$ cat config.mk
export PLATFORM = ihp-sg13g2
export DESIGN_NAME = fb_write_arbiter_flat
export DESIGN_NICKNAME = d
export VERILOG_FILES = /design/src/rtl/fb_arb_pkg.sv /design/src/rtl/fb_write_arbiter_if.sv /design/src/rtl/fb_write_arbiter_rr_pick2.sv /design/src/rtl/fb_write_arbiter.sv /design/src/flat_wrapper.sv
export SDC_FILE = /design/constraint.sdc
export NUM_CORES = 1
export LEC_CHECK = 0
export BUFFER_PORTS_ARGS = -buffer_cell sg13g2_buf_2
export CAP_MARGIN = 20
export CORE_MARGIN = 22
export CORE_UTILIZATION = 52
export DETAILED_ROUTE_END_ITERATION = 10
export GPL_ROUTABILITY_DRIVEN = 0
export MAX_ROUTING_LAYER = Metal4
export PLACE_DENSITY_LB_ADDON = 0.08
export SLEW_MARGIN = 20
export SYNTH_ARGS = -nofsm -noshare
export SYNTH_HDL_FRONTEND = slang
export SYNTH_SLANG_ARGS = --single-unit
$ cat constraint.sdc
create_clock -name clock -period 2.8 [get_ports clock]
set_input_delay 0.28 -clock clock [delete_from_list [all_inputs] [get_ports clock]]
set_output_delay 0.28 -clock clock [all_outputs]
set_load 0.01 [all_outputs]
$ cat src/rtl/fb_arb_pkg.sv
// rtl/fb_arb_pkg.sv - shared widths and write-port record for the framebuffer write arbiter
package fb_arb_pkg;
  localparam int FB_ADDR_W = 19;
  localparam int FB_DATA_W = 4;
  localparam logic [FB_DATA_W-1:0] TRANSPARENT_IDX = 4'h0;

  typedef struct packed {
    logic [FB_ADDR_W-1:0] addr;
    logic [FB_DATA_W-1:0] data;
    logic                 en;
  } fb_wr_t;
endpackage

$ cat src/rtl/fb_write_arbiter_if.sv
// rtl/fb_write_arbiter_if.sv - renderer request bus and dual framebuffer write-port bundle
interface fb_arb_if
  import fb_arb_pkg::*;
#(
  parameter int NUM_REQ = 4,
  parameter int SEQ_W   = 8
);
  logic [NUM_REQ-1:0]                req_valid;
  logic [NUM_REQ-1:0]                req_ready;
  logic [NUM_REQ-1:0][FB_ADDR_W-1:0] req_addr;
  logic [NUM_REQ-1:0][FB_DATA_W-1:0] req_data;
  logic [NUM_REQ-1:0][SEQ_W-1:0]     req_seq;
  logic [FB_ADDR_W-1:0]              wr1_addr;
  logic [FB_ADDR_W-1:0]              wr2_addr;
  logic [FB_DATA_W-1:0]              wr1_data;
  logic [FB_DATA_W-1:0]              wr2_data;
  logic                              wr1_en;
  logic                              wr2_en;

  modport master (
    output req_valid, req_addr, req_data, req_seq,
    input  req_ready, wr1_addr, wr2_addr, wr1_data, wr2_data, wr1_en, wr2_en
  );

  modport slave (
    input  req_valid, req_addr, req_data, req_seq,
    output req_ready, wr1_addr, wr2_addr, wr1_data, wr2_data, wr1_en, wr2_en
  );
endinterface

$ cat src/rtl/fb_write_arbiter_rr_pick2.sv
// rtl/fb_write_arbiter_rr_pick2.sv - combinational round-robin picker returning the first two valid indices
module rr_pick2 #(
  parameter int NUM_REQ = 4,
  localparam int PTR_W  = (NUM_REQ > 1) ? $clog2(NUM_REQ) : 1
) (
  input  logic [NUM_REQ-1:0] valid_i,
  input  logic [PTR_W-1:0]   ptr_i,
  output logic [PTR_W-1:0]   a_idx_o,
  output logic               a_vld_o,
  output logic [PTR_W-1:0]   b_idx_o,
  output logic               b_vld_o
);
  always_comb begin
    int unsigned idx;
    a_idx_o = '0;
    a_vld_o = 1'b0;
    b_idx_o = '0;
    b_vld_o = 1'b0;
    idx     = 0;
    for (int k = 0; k < NUM_REQ; k++) begin
      idx = int'(ptr_i) + k;
      if (idx >= NUM_REQ) idx = idx - NUM_REQ;
      if (valid_i[idx]) begin
        if (!a_vld_o) begin
          a_idx_o = PTR_W'(idx);
          a_vld_o = 1'b1;
        end else if (!b_vld_o) begin
          b_idx_o = PTR_W'(idx);
          b_vld_o = 1'b1;
        end
      end
    end
  end
endmodule

$ cat src/rtl/fb_write_arbiter.sv
// rtl/fb_write_arbiter.sv - two-grant round-robin framebuffer write arbiter with draw-order collision resolution
// Optional feature: FB_ARB_TRANSPARENT_DROP_EN suppresses port writes of palette index 0.
module fb_write_arbiter
  import fb_arb_pkg::*;
#(
  parameter int NUM_REQ = 4,
  parameter int SEQ_W   = 8
) (
  input  logic         clock,
  input  logic         fb_resetting,
  fb_arb_if.slave      bus,
  output logic         drained,
  output logic [15:0]  collision_count
);
  localparam int PTR_W = (NUM_REQ > 1) ? $clog2(NUM_REQ) : 1;

  logic [PTR_W-1:0]   rr_q, rr_d;
  fb_wr_t             wr1_q, wr1_d, wr2_q, wr2_d;
  logic [15:0]        coll_q, coll_d;
  logic [PTR_W-1:0]   a_idx, b_idx, last_idx;
  logic               a_vld, b_vld, a_live, b_live, collide, b_wins;
  logic [NUM_REQ-1:0] grant;
  fb_wr_t             a_wr, b_wr;

  rr_pick2 #(.NUM_REQ(NUM_REQ)) u_pick (
    .valid_i (bus.req_valid),
    .ptr_i   (rr_q),
    .a_idx_o (a_idx),
    .a_vld_o (a_vld),
    .b_idx_o (b_idx),
    .b_vld_o (b_vld)
  );

  always_comb begin
    grant = '0;
    if (a_vld) grant[a_idx] = 1'b1;
    if (b_vld) grant[b_idx] = 1'b1;
    bus.req_ready = fb_resetting ? '0 : grant;

    // a "live" grant is one that will actually reach a write port
    a_live = a_vld;
    b_live = b_vld;
`ifdef FB_ARB_TRANSPARENT_DROP_EN
    a_live = a_vld && (bus.req_data[a_idx] != TRANSPARENT_IDX);
    b_live = b_vld && (bus.req_data[b_idx] != TRANSPARENT_IDX);
`endif
    a_wr = '{addr: bus.req_addr[a_idx], data: bus.req_data[a_idx], en: 1'b1};
    b_wr = '{addr: bus.req_addr[b_idx], data: bus.req_data[b_idx], en: 1'b1};

    collide = a_live && b_live && (bus.req_addr[a_idx] == bus.req_addr[b_idx]);
    b_wins  = (bus.req_seq[b_idx] > bus.req_seq[a_idx]) ||
              ((bus.req_seq[b_idx] == bus.req_seq[a_idx]) && (b_idx > a_idx));

    wr1_d    = '0;
    wr2_d    = '0;
    coll_d   = coll_q;
    rr_d     = rr_q;
    last_idx = b_vld ? b_idx : a_idx;

    if (collide) begin
      wr1_d = b_wins ? b_wr : a_wr;
      if (coll_q != 16'hFFFF) coll_d = coll_q + 16'd1;
    end else if (a_live) begin
      wr1_d = a_wr;
      if (b_live) wr2_d = b_wr;
    end else if (b_live) begin
      wr1_d = b_wr;
    end

    if (a_vld) begin
      rr_d = (last_idx == PTR_W'(NUM_REQ - 1)) ? '0 : last_idx + 1'b1;
    end
  end

  always_ff @(posedge clock or posedge fb_resetting) begin
    if (fb_resetting) begin
      rr_q   <= '0;
      wr1_q  <= '0;
      wr2_q  <= '0;
      coll_q <= '0;
    end else begin
      rr_q   <= rr_d;
      wr1_q  <= wr1_d;
      wr2_q  <= wr2_d;
      coll_q <= coll_d;
    end
  end

  assign bus.wr1_addr    = wr1_q.addr;
  assign bus.wr1_data    = wr1_q.data;
  assign bus.wr1_en      = wr1_q.en;
  assign bus.wr2_addr    = wr2_q.addr;
  assign bus.wr2_data    = wr2_q.data;
  assign bus.wr2_en      = wr2_q.en;
  assign collision_count = coll_q;
  assign drained         = !(|bus.req_valid) && !wr1_q.en && !wr2_q.en;
endmodule
$ cat src/flat_wrapper.sv
// flat-port wrapper written by rule: the top's interface ports become plain ports
module fb_write_arbiter_flat import fb_arb_pkg::*;
#(
  parameter int NUM_REQ = 4,
  parameter int SEQ_W   = 8
)
  (clock, fb_resetting, drained, collision_count, bus_req_valid, bus_req_addr, bus_req_data, bus_req_seq, bus_req_ready, bus_wr1_addr, bus_wr2_addr, bus_wr1_data, bus_wr2_data, bus_wr1_en, bus_wr2_en);
  fb_arb_if #(.NUM_REQ(NUM_REQ), .SEQ_W(SEQ_W)) bus_i ();
  input  logic clock;
  input  logic fb_resetting;
  output logic drained;
  output logic [15:0] collision_count;
  input wire logic [$bits(bus_i.req_valid)-1:0] bus_req_valid;
  input wire logic [$bits(bus_i.req_addr)-1:0] bus_req_addr;
  input wire logic [$bits(bus_i.req_data)-1:0] bus_req_data;
  input wire logic [$bits(bus_i.req_seq)-1:0] bus_req_seq;
  output wire logic [$bits(bus_i.req_ready)-1:0] bus_req_ready;
  output wire logic [$bits(bus_i.wr1_addr)-1:0] bus_wr1_addr;
  output wire logic [$bits(bus_i.wr2_addr)-1:0] bus_wr2_addr;
  output wire logic [$bits(bus_i.wr1_data)-1:0] bus_wr1_data;
  output wire logic [$bits(bus_i.wr2_data)-1:0] bus_wr2_data;
  output wire logic [$bits(bus_i.wr1_en)-1:0] bus_wr1_en;
  output wire logic [$bits(bus_i.wr2_en)-1:0] bus_wr2_en;
  assign bus_i.req_valid = bus_req_valid;
  assign bus_i.req_addr = bus_req_addr;
  assign bus_i.req_data = bus_req_data;
  assign bus_i.req_seq = bus_req_seq;
  assign bus_req_ready = bus_i.req_ready;
  assign bus_wr1_addr = bus_i.wr1_addr;
  assign bus_wr2_addr = bus_i.wr2_addr;
  assign bus_wr1_data = bus_i.wr1_data;
  assign bus_wr2_data = bus_i.wr2_data;
  assign bus_wr1_en = bus_i.wr1_en;
  assign bus_wr2_en = bus_i.wr2_en;
  fb_write_arbiter #(.NUM_REQ(NUM_REQ), .SEQ_W(SEQ_W)) u_core (.clock(clock), .fb_resetting(fb_resetting), .bus(bus_i), .drained(drained), .collision_count(collision_count));
endmodule
; Yosys cells after proc, flatten, opt, wreduce, memory -nomap -nowiden
; Index checks and enable logic that the tools add are counted.
[op_classes]
addsub = 9
n_lt_le_gt_ge = 14
n_eq_ne = 4
muxes = 64
bitwise = 1
n_reduce_logical = 13
[op_table]
columns = operator, n
row1 = $mux 24, 6
row2 = $lt 32x3->1 const B, 4
row3 = $mux 32, 4
row4 = $bmux 19 s2, 2
row5 = $mux 19, 2
row6 = $mux 2, 17
row7 = $bmux 8 s2, 2
row8 = $mux 4, 5
row9 = $eq 19x19->1, 1
row10 = $add 16x1->16 const B, 1
row11 = $bmux 4 s2, 2
row12 = $mux 1, 16
row13 = $mux 8, 2
row14 = $ne 16x16->1 const B, 1
row15 = $sub 3x3->4 const B, 3
row16 = $ge 3x3->1 const B, 3
row17 = $bmux 1 s2, 4
row18 = $eq 8x8->1, 1
row19 = $gt 8x8->1, 1
row20 = $logic_and 1x1->1, 7
row21 = $add 2x2->3 const B, 2
row22 = $lt 2x3->1 const B, 2
row23 = $demux 1 s2, 2
row24 = $ge 2x1->1 const B, 2
row25 = other kinds (11), 13
[totals]
reg_bits = 66
in_bits = 130
output_inout_bits = 69
elab_cells = 113

; Depth between registers and ports, before layout
; Gate-level depths: netlist (run 1).
[logic_depth]
word_depth = 20
mapped_depth = 17
mapped_depth_nobuf = 11

; Modules after synthesis
; A second synthesis (run 1) with hierarchy kept.
[hier_totals]
hier_cells = 440
area_unflattened_um2 = 8934.9
[modules_own_cells]
columns = module, n_inst, cells_per_inst, area_per_inst_um2, seq_area_each_um2
row1 = fb_write_arbiter, 1, 389, 8441.4, 3233.3
row2 = rr_pick2, 1, 51, 493.5, 0.0

; Worst setup path before layout (run 1)
; No wires, ideal clock.
[synth_timing]
kind = input-to-reg
startpoint = input bus_req_valid[2]
endpoint = register u_core.wr1_q (netlist bit u_core.bus.wr1_data[0])
setup_time_ps = 122
arrival_ps = 2098
required_ps = 2678
path_slack_ps = 581
stages = 13
n_path_buf = 2
path_cell_list = buf_8 > nand2b_2 > a21oi_2 > or4_1 > a21oi_2 > buf_8 > mux4_1 > xnor2_1 > nand4_1 > nor3_2 > nand4_1 > o21ai_1 > mux2_1
[synth_rtl]
columns = item, line
row1 = from (decl), flat_wrapper.sv:13  ; input wire logic [$bits(bus_i.req_valid)-1:0] bus_req_valid;
row2 = to (signal assigned), fb_write_arbiter.sv:83  ; wr1_q <= wr1_d;
row3 = to (decl), fb_write_arbiter.sv:18  ; fb_wr_t wr1_q, wr1_d, wr2_q, wr2_d;

==> impl_metrics.toml, run 1 <==
[final_layout]
final_area_um2 = 11000
fillers = 785
nets = 813
final_util = 0.658
diodes = 0
area_growth_syn_to_layout_pct = 23.7
finalNonFillerCells = 695
drive_gt1_frac = 0.354

[clock_network]
clock_sinks = 66
insertion_delay_ns = 0.33
clk_path_buf_depth = 2
cts_inserted_buffers = 17
root_buffer = "buf_4"
cts_hold_buf = 0
htreeDepth = 4
cts.clk_slew.worst_paths_ns = 0.03
cts_tree = "built"

[timing]
maxSlewViolCount = 0
finalHoldViolCount = 0
period_share = 0.935
fmax_ghz = 0.382
fin_tns_setup_ns = 0
tightest_slew_ns = 0.342
drv_fanout = 1
fin_hold_ws_ns = 0.288
fin_crit_ns = 2.62
fin_ws_ns = 0.182
finalClockSkew_ns = 0.00327
slew_headroom = 0.864
finalSetupViolCount = 0

[drt]
drt_wl_total_mm = 22.4
via_per_inst = 6.18
ant_nets = 0
wl_per_cell_um = 32.2
dr.pass1.iters = 4
drc = 0
vias = 4296
first_iter_violations = 364

[critical_path]
slowest_stage = "buf_1"
cp.arrival_ns = 2.83
critical_path_required_ns = 3.01
crit_path_start = "u_core.rr_q[1]"
cp_cell_sequence = "buf_1, nand2_1, a21oi_1, or4_1, a21oi_2, buf_2, buf_1, buf_1, mux4_1, a221oi_1, o21ai_1, nand4_1, nand3_1, o21ai_1, buf_2, mux2_1"
cpPeakStageDelay_ns = 0.30
path_common_cell = "buf_1"
crit_path_start_kind = "flop"
cp_num_buf_inv = 5
cp_max_fo = 8
r2r-start = "u_core.rr_q[1]"
path_delay_family = "buffers and inverters"
cp-end-kind = "flop"
crit_type = "flop to flop"

[logic_synthesis]
yosysSeqAreaShare = 0.362
ys_seq_elements = 66
syn_inst = 439
synth.most_common_cell = "dfrbpq_1"
synth_top_area_share = 0.362
synth.area.top_cells = "dfrbpq_1 (36%), mux4_1 (26%), and2_1 (5.3%)"
synth.distinct_cells = 36
synth_area_per_cell_um2 = 20.3
synthFlopType = "dfrbpq_1"
ys_warn_count = 1
synth_largest_area_cell = "dfrbpq_1"
syn_area_um2 = 8920
synth.top_cells.by_count = "dfrbpq_1 (66), mux4_1 (61), and2_1 (52)"
synthesis.nets = 569

[floorplan]
dieArea_um2 = 30600
rows = 34
core_um2 = 16800
start_util = 0.532
ios = 199
die_x_um = 175
nWellTaps = 0
die_y_um = 175

[placed_design]
dp_hpwl_mm = 19.0
portBuffers = 198
dpl_cell_area_um2 = 10500
place_ws_ns = -0.0549
dpl.cell_count = 662

[grt]
track_usage = 0.136
grt_pass1_vias = 4500
overflow = 0
grt_max_degree = 17
antenna_found_initial = 0
grt_pass1_wl_mm = 33.1

[outcome]
violations = "max-fanout violations"
outcome = "finished with violations"

[power]
total_power_mw = 3.63
p_leak_nw = 447
ir_drop_mv = 6.18
power_density_nw_per_um2 = 328

[hold_path]
hp-start = "u_core.collision_count[6]"
hp-class = "flop to flop"

[job]
maxCapViolCount = 0
[final cells by class]
cell class / count / area [µm²] / area share
clock buffers: 17 / 392 / 0.0355
multi-input cells: 304 / 4830 / 0.437
flip-flops and latches: 66 / 3230 / 0.293
inverters: 36 / 210 / 0.0191
repair buffers: 258 / 2300 / 0.208
clock inverters: 14 / 76.2 / 0.00690
[state kept, by name, indices dropped and copies added (netlist names)]
register,flops
u_core.bus.wr1_addr,19
u_core.bus.wr1_data,4
u_core.bus.wr1_en,1
u_core.bus.wr2_addr,19
u_core.bus.wr2_data,4
u_core.bus.wr2_en,1
u_core.collision_count,16
u_core.rr_q,2
[power by group]
part | internal, mW | switching (mW) | total, mW
clock | 0.444 | 0.267 | 0.712
sequential | 1.49 | 0.0473 | 1.54
combinational | 0.781 | 0.597 | 1.38
total | 2.71 | 0.911 | 3.63
[what timing repair did]
item | 4_1_cts | 5_1_grt
setup buffers | 0 | 2
endpoints found under the setup margin | 0 | 11
resized for setup | 0 | 2
[worst paths after layout]
| kind | to | depth (start not counted) | slack (ns) |
|---|---|---|---|
| setup / recovery | u_core.bus.wr1_data[3] | 16 | 0.18 |
| hold / removal | u_core.collision_count[6] | 1 | 0.29 |
| setup reg to reg | u_core.bus.wr1_data[3] | 16 | 0.18 |
| hold reg to reg | u_core.collision_count[6] | 1 | 0.29 |
| max in group asynchronous | u_core.bus.wr1_addr[16] | 5 | 1.72 |
| min in group asynchronous | u_core.bus.wr1_addr[3] | 2 | 0.31 |
[logic make-up after synthesis]
| family | share of synthesized area |
|---|---|
| xor gates and xnor gates | 0.0537 |
| muxes | 0.273 |
| buffers and inverters | 0.0966 |
| DFF | 0.362 |
| AOI/OAI and AO/OA | 0.0654 |
| and+or+nand+nor | 0.149 |
[cells in the final DEF, fill, tap and decap left out, types with 5 or more instances in the layout]
| cell | n |
|---|---|
| buf_1 | 44 |
| nand2b_1 | 6 |
| nor2b_1 | 5 |
| xnor2_1 | 30 |
| nor3_1 | 12 |
| nor2_1 | 21 |
| inv_1 | 46 |
| or2_1 | 5 |
| a21oi_1 | 17 |
| dfrbpq_1 | 66 |
| mux2_1 | 6 |
| a22oi_1 | 9 |
| and2_1 | 52 |
| nand2_1 | 17 |
| buf_2 | 210 |
| o21ai_1 | 21 |
| mux4_1 | 61 |
| nand4_1 | 14 |
| buf_8 | 18 |
| a221oi_1 | 5 |
[layer usage]
layer	up-vias	routed length, µm	track usage
Metal5	-	0	-
Metal4	0	901	0.00370
Metal1	2203	-	-
Metal3	113	9370	0.145
Metal2	1980	12100	0.256
Note: power is estimated with default switching activity, not from simulation.
==> run 2, diff against run 1 <==
CORE_UTILIZATION = 49   (was 52)
==> run 2 against run 1 <==
Against the previous run:
- the flow still finishes with violations (max-fanout violations)
- via count shrank 1.0%
- critical path depth shrank 1
- non-clock buffer count grew 2
- largest power group unchanged
- highest routed layer unchanged
==> impl_metrics.toml, run 2 (synthesized netlist as in run 1, its figures left out) <==
[floorplan]
core_um2 = 17800
dieArea_um2 = 32000
die_x_um = 179
nWellTaps = 0
start_util = 0.502
rows = 35
ios = 199
die_y_um = 179

[hold_path]
hp-start = "bus_req_valid[3]"
hp-class = "primary input to flop"

[final_layout]
final_common_cell = "buf_2"
fillers = 931
drive_gt1_frac = 0.357
finalNonFillerCells = 697
final_util = 0.626
nets = 815
area_growth_syn_to_layout_pct = 24.8
diodes = 0
final_area_um2 = 11100
final_cell_mix = "buf_2 (208), dfrbpq_1 (66), mux4_1 (61)"

[timing]
maxSlewViolCount = 0
finalClockSkew_ns = 0.00366
finalSetupViolCount = 0
tightest_slew_ns = 0.274
fin_hold_ws_ns = 0.293
finalHoldViolCount = 0
period_share = 0.929
fmax_ghz = 0.384
drv_fanout = 1
slew_headroom = 0.891
fin_crit_ns = 2.60

[critical_path]
cp_max_fo = 8
critical_path_required_ns = 3.01
cp-end-kind = "flop"
path_common_cell = "buf_2"
cp.arrival_ns = 2.81
crit_type = "flop to flop"
cp_cell_sequence = "buf_2, nand2_1, a21oi_1, a221oi_1, buf_2, inv_4, buf_1, mux4_1, xnor2_1, nand4_1, nor2_2, nand3_1, buf_4, nor4_1, xor2_1"
cpPeakStageDelay_ns = 0.28
crit_path_start = "u_core.rr_q[1]"
slowest_stage = "dfrbpq_1"
crit_path_start_kind = "flop"
r2r-start = "u_core.rr_q[1]"

[power]
p_leak_nw = 492
p_clk_frac = 0.198
total_power_mw = 3.66
power_density_nw_per_um2 = 329
p_sw_mw = 0.923
swShare = 0.252
power_frac_seq = 0.420
ir_drop_mv = 7.61
p_int_mw = 2.73
pwr-share-comb = 0.383

[placed_design]
dpl_cell_area_um2 = 10600
dp_hpwl_mm = 19.0
portBuffers = 198
dpl.cell_count = 657

[clock_network]
cts_inserted_buffers = 17
insertion_delay_ns = 0.33
cts_tree = "built"
cts.clk_slew.worst_paths_ns = 0.03
clk_path_buf_depth = 2
root_buffer = "buf_4"
clock_sinks = 66
htreeDepth = 4

[grt]
grt_max_degree = 17
overflow = 0
grt_pass1_wl_mm = 32.8
antenna_found_initial = 0
grt_pass1_vias = 4522
track_usage = 0.130

[drt]
wl_metal2_mm = 13.0
via_per_inst = 6.10
wl_per_cell_um = 32.1
dr_wl_metal3_mm = 8.83
vias = 4252
wl_metal4_um = 602
drc = 0
first_iter_violations = 297
drt_wl_total_mm = 22.4
dr.pass1.iters = 4
ant_nets = 0

[outcome]
violations = "max-fanout violations"
outcome = "finished with violations"

[job]
maxCapViolCount = 0
-- run 2: changes by cell type in the layout (fill, tap and decap cells not counted) --
cell and delta:
buf_2 -2, buf_8 +5, buf_1 -1
-- run 2: layout make-up --
cell class | instances | area, µm² | share of cell area
inverters | 36 | 210 | 0.0189
repair buffers | 260 | 2390 | 0.215
flip-flops and latches | 66 | 3230 | 0.290
multi-input cells | 304 | 4830 | 0.434
clock inverters | 14 | 76.2 | 0.00684
clock buffers | 17 | 392 | 0.0352
-- run 2: stage by stage --
step / setup WS (ns) / setup TNS, ns
after global placement: -0.0102 / -0.0394
final: 0.198 / 0
after detailed placement: -0.0647 / -0.245
after floorplan: 0.581 / 0
after CTS: 0.0565 / 0
after global routing: -0.0236 / -0.0236
-- run 2: routing by layer --
| metal | share of wire | global-route usage |
|---|---|---|
| Metal4 | 0.027 | 0 |
| Metal3 | 0.39 | 0.131 |
| Metal5 | 0 | - |
| Metal2 | 0.58 | 0.257 |
-- run 2: final timing paths --
path                                             end  slack (ns)  cells after the start
max                        u_core.collision_count[6]        0.20                     15
min                                   u_core.rr_q[1]        0.29                      3
max reg2reg                u_core.collision_count[6]        0.20                     15
min reg2reg                u_core.collision_count[3]        0.30                      1
max in group asynchronous  u_core.collision_count[1]        1.79                      5
min in group asynchronous    u_core.bus.wr1_addr[11]        0.31                      2
-- run 2: worst max-delay path, delay by kind of cell (launching register included) --
kind	cells	cell delay, ns
xor+xnor	2	0.24
flops	1	0.28
simple gates	5	0.80
mux	1	0.20
compound gates	2	0.17
buf+inv	5	0.78
-- run 2: power groups by stage --
stage	logic, mW	clock network, mW	registers (mW)
2_1_floorplan	1.04	0	1.57
3_3_place_gp	1.39	0	1.55
3_5_place_dp	1.40	0	1.55
4_1_cts	1.40	0.734	1.54
5_1_grt	1.50	0.778	1.55
6_report	1.40	0.723	1.54
-- run 2: timing repair --
item,in CTS,in global routing
hold buffers,0,0
setup buffers,0,9
endpoints found under the setup margin,0,10
resized for setup,0,4
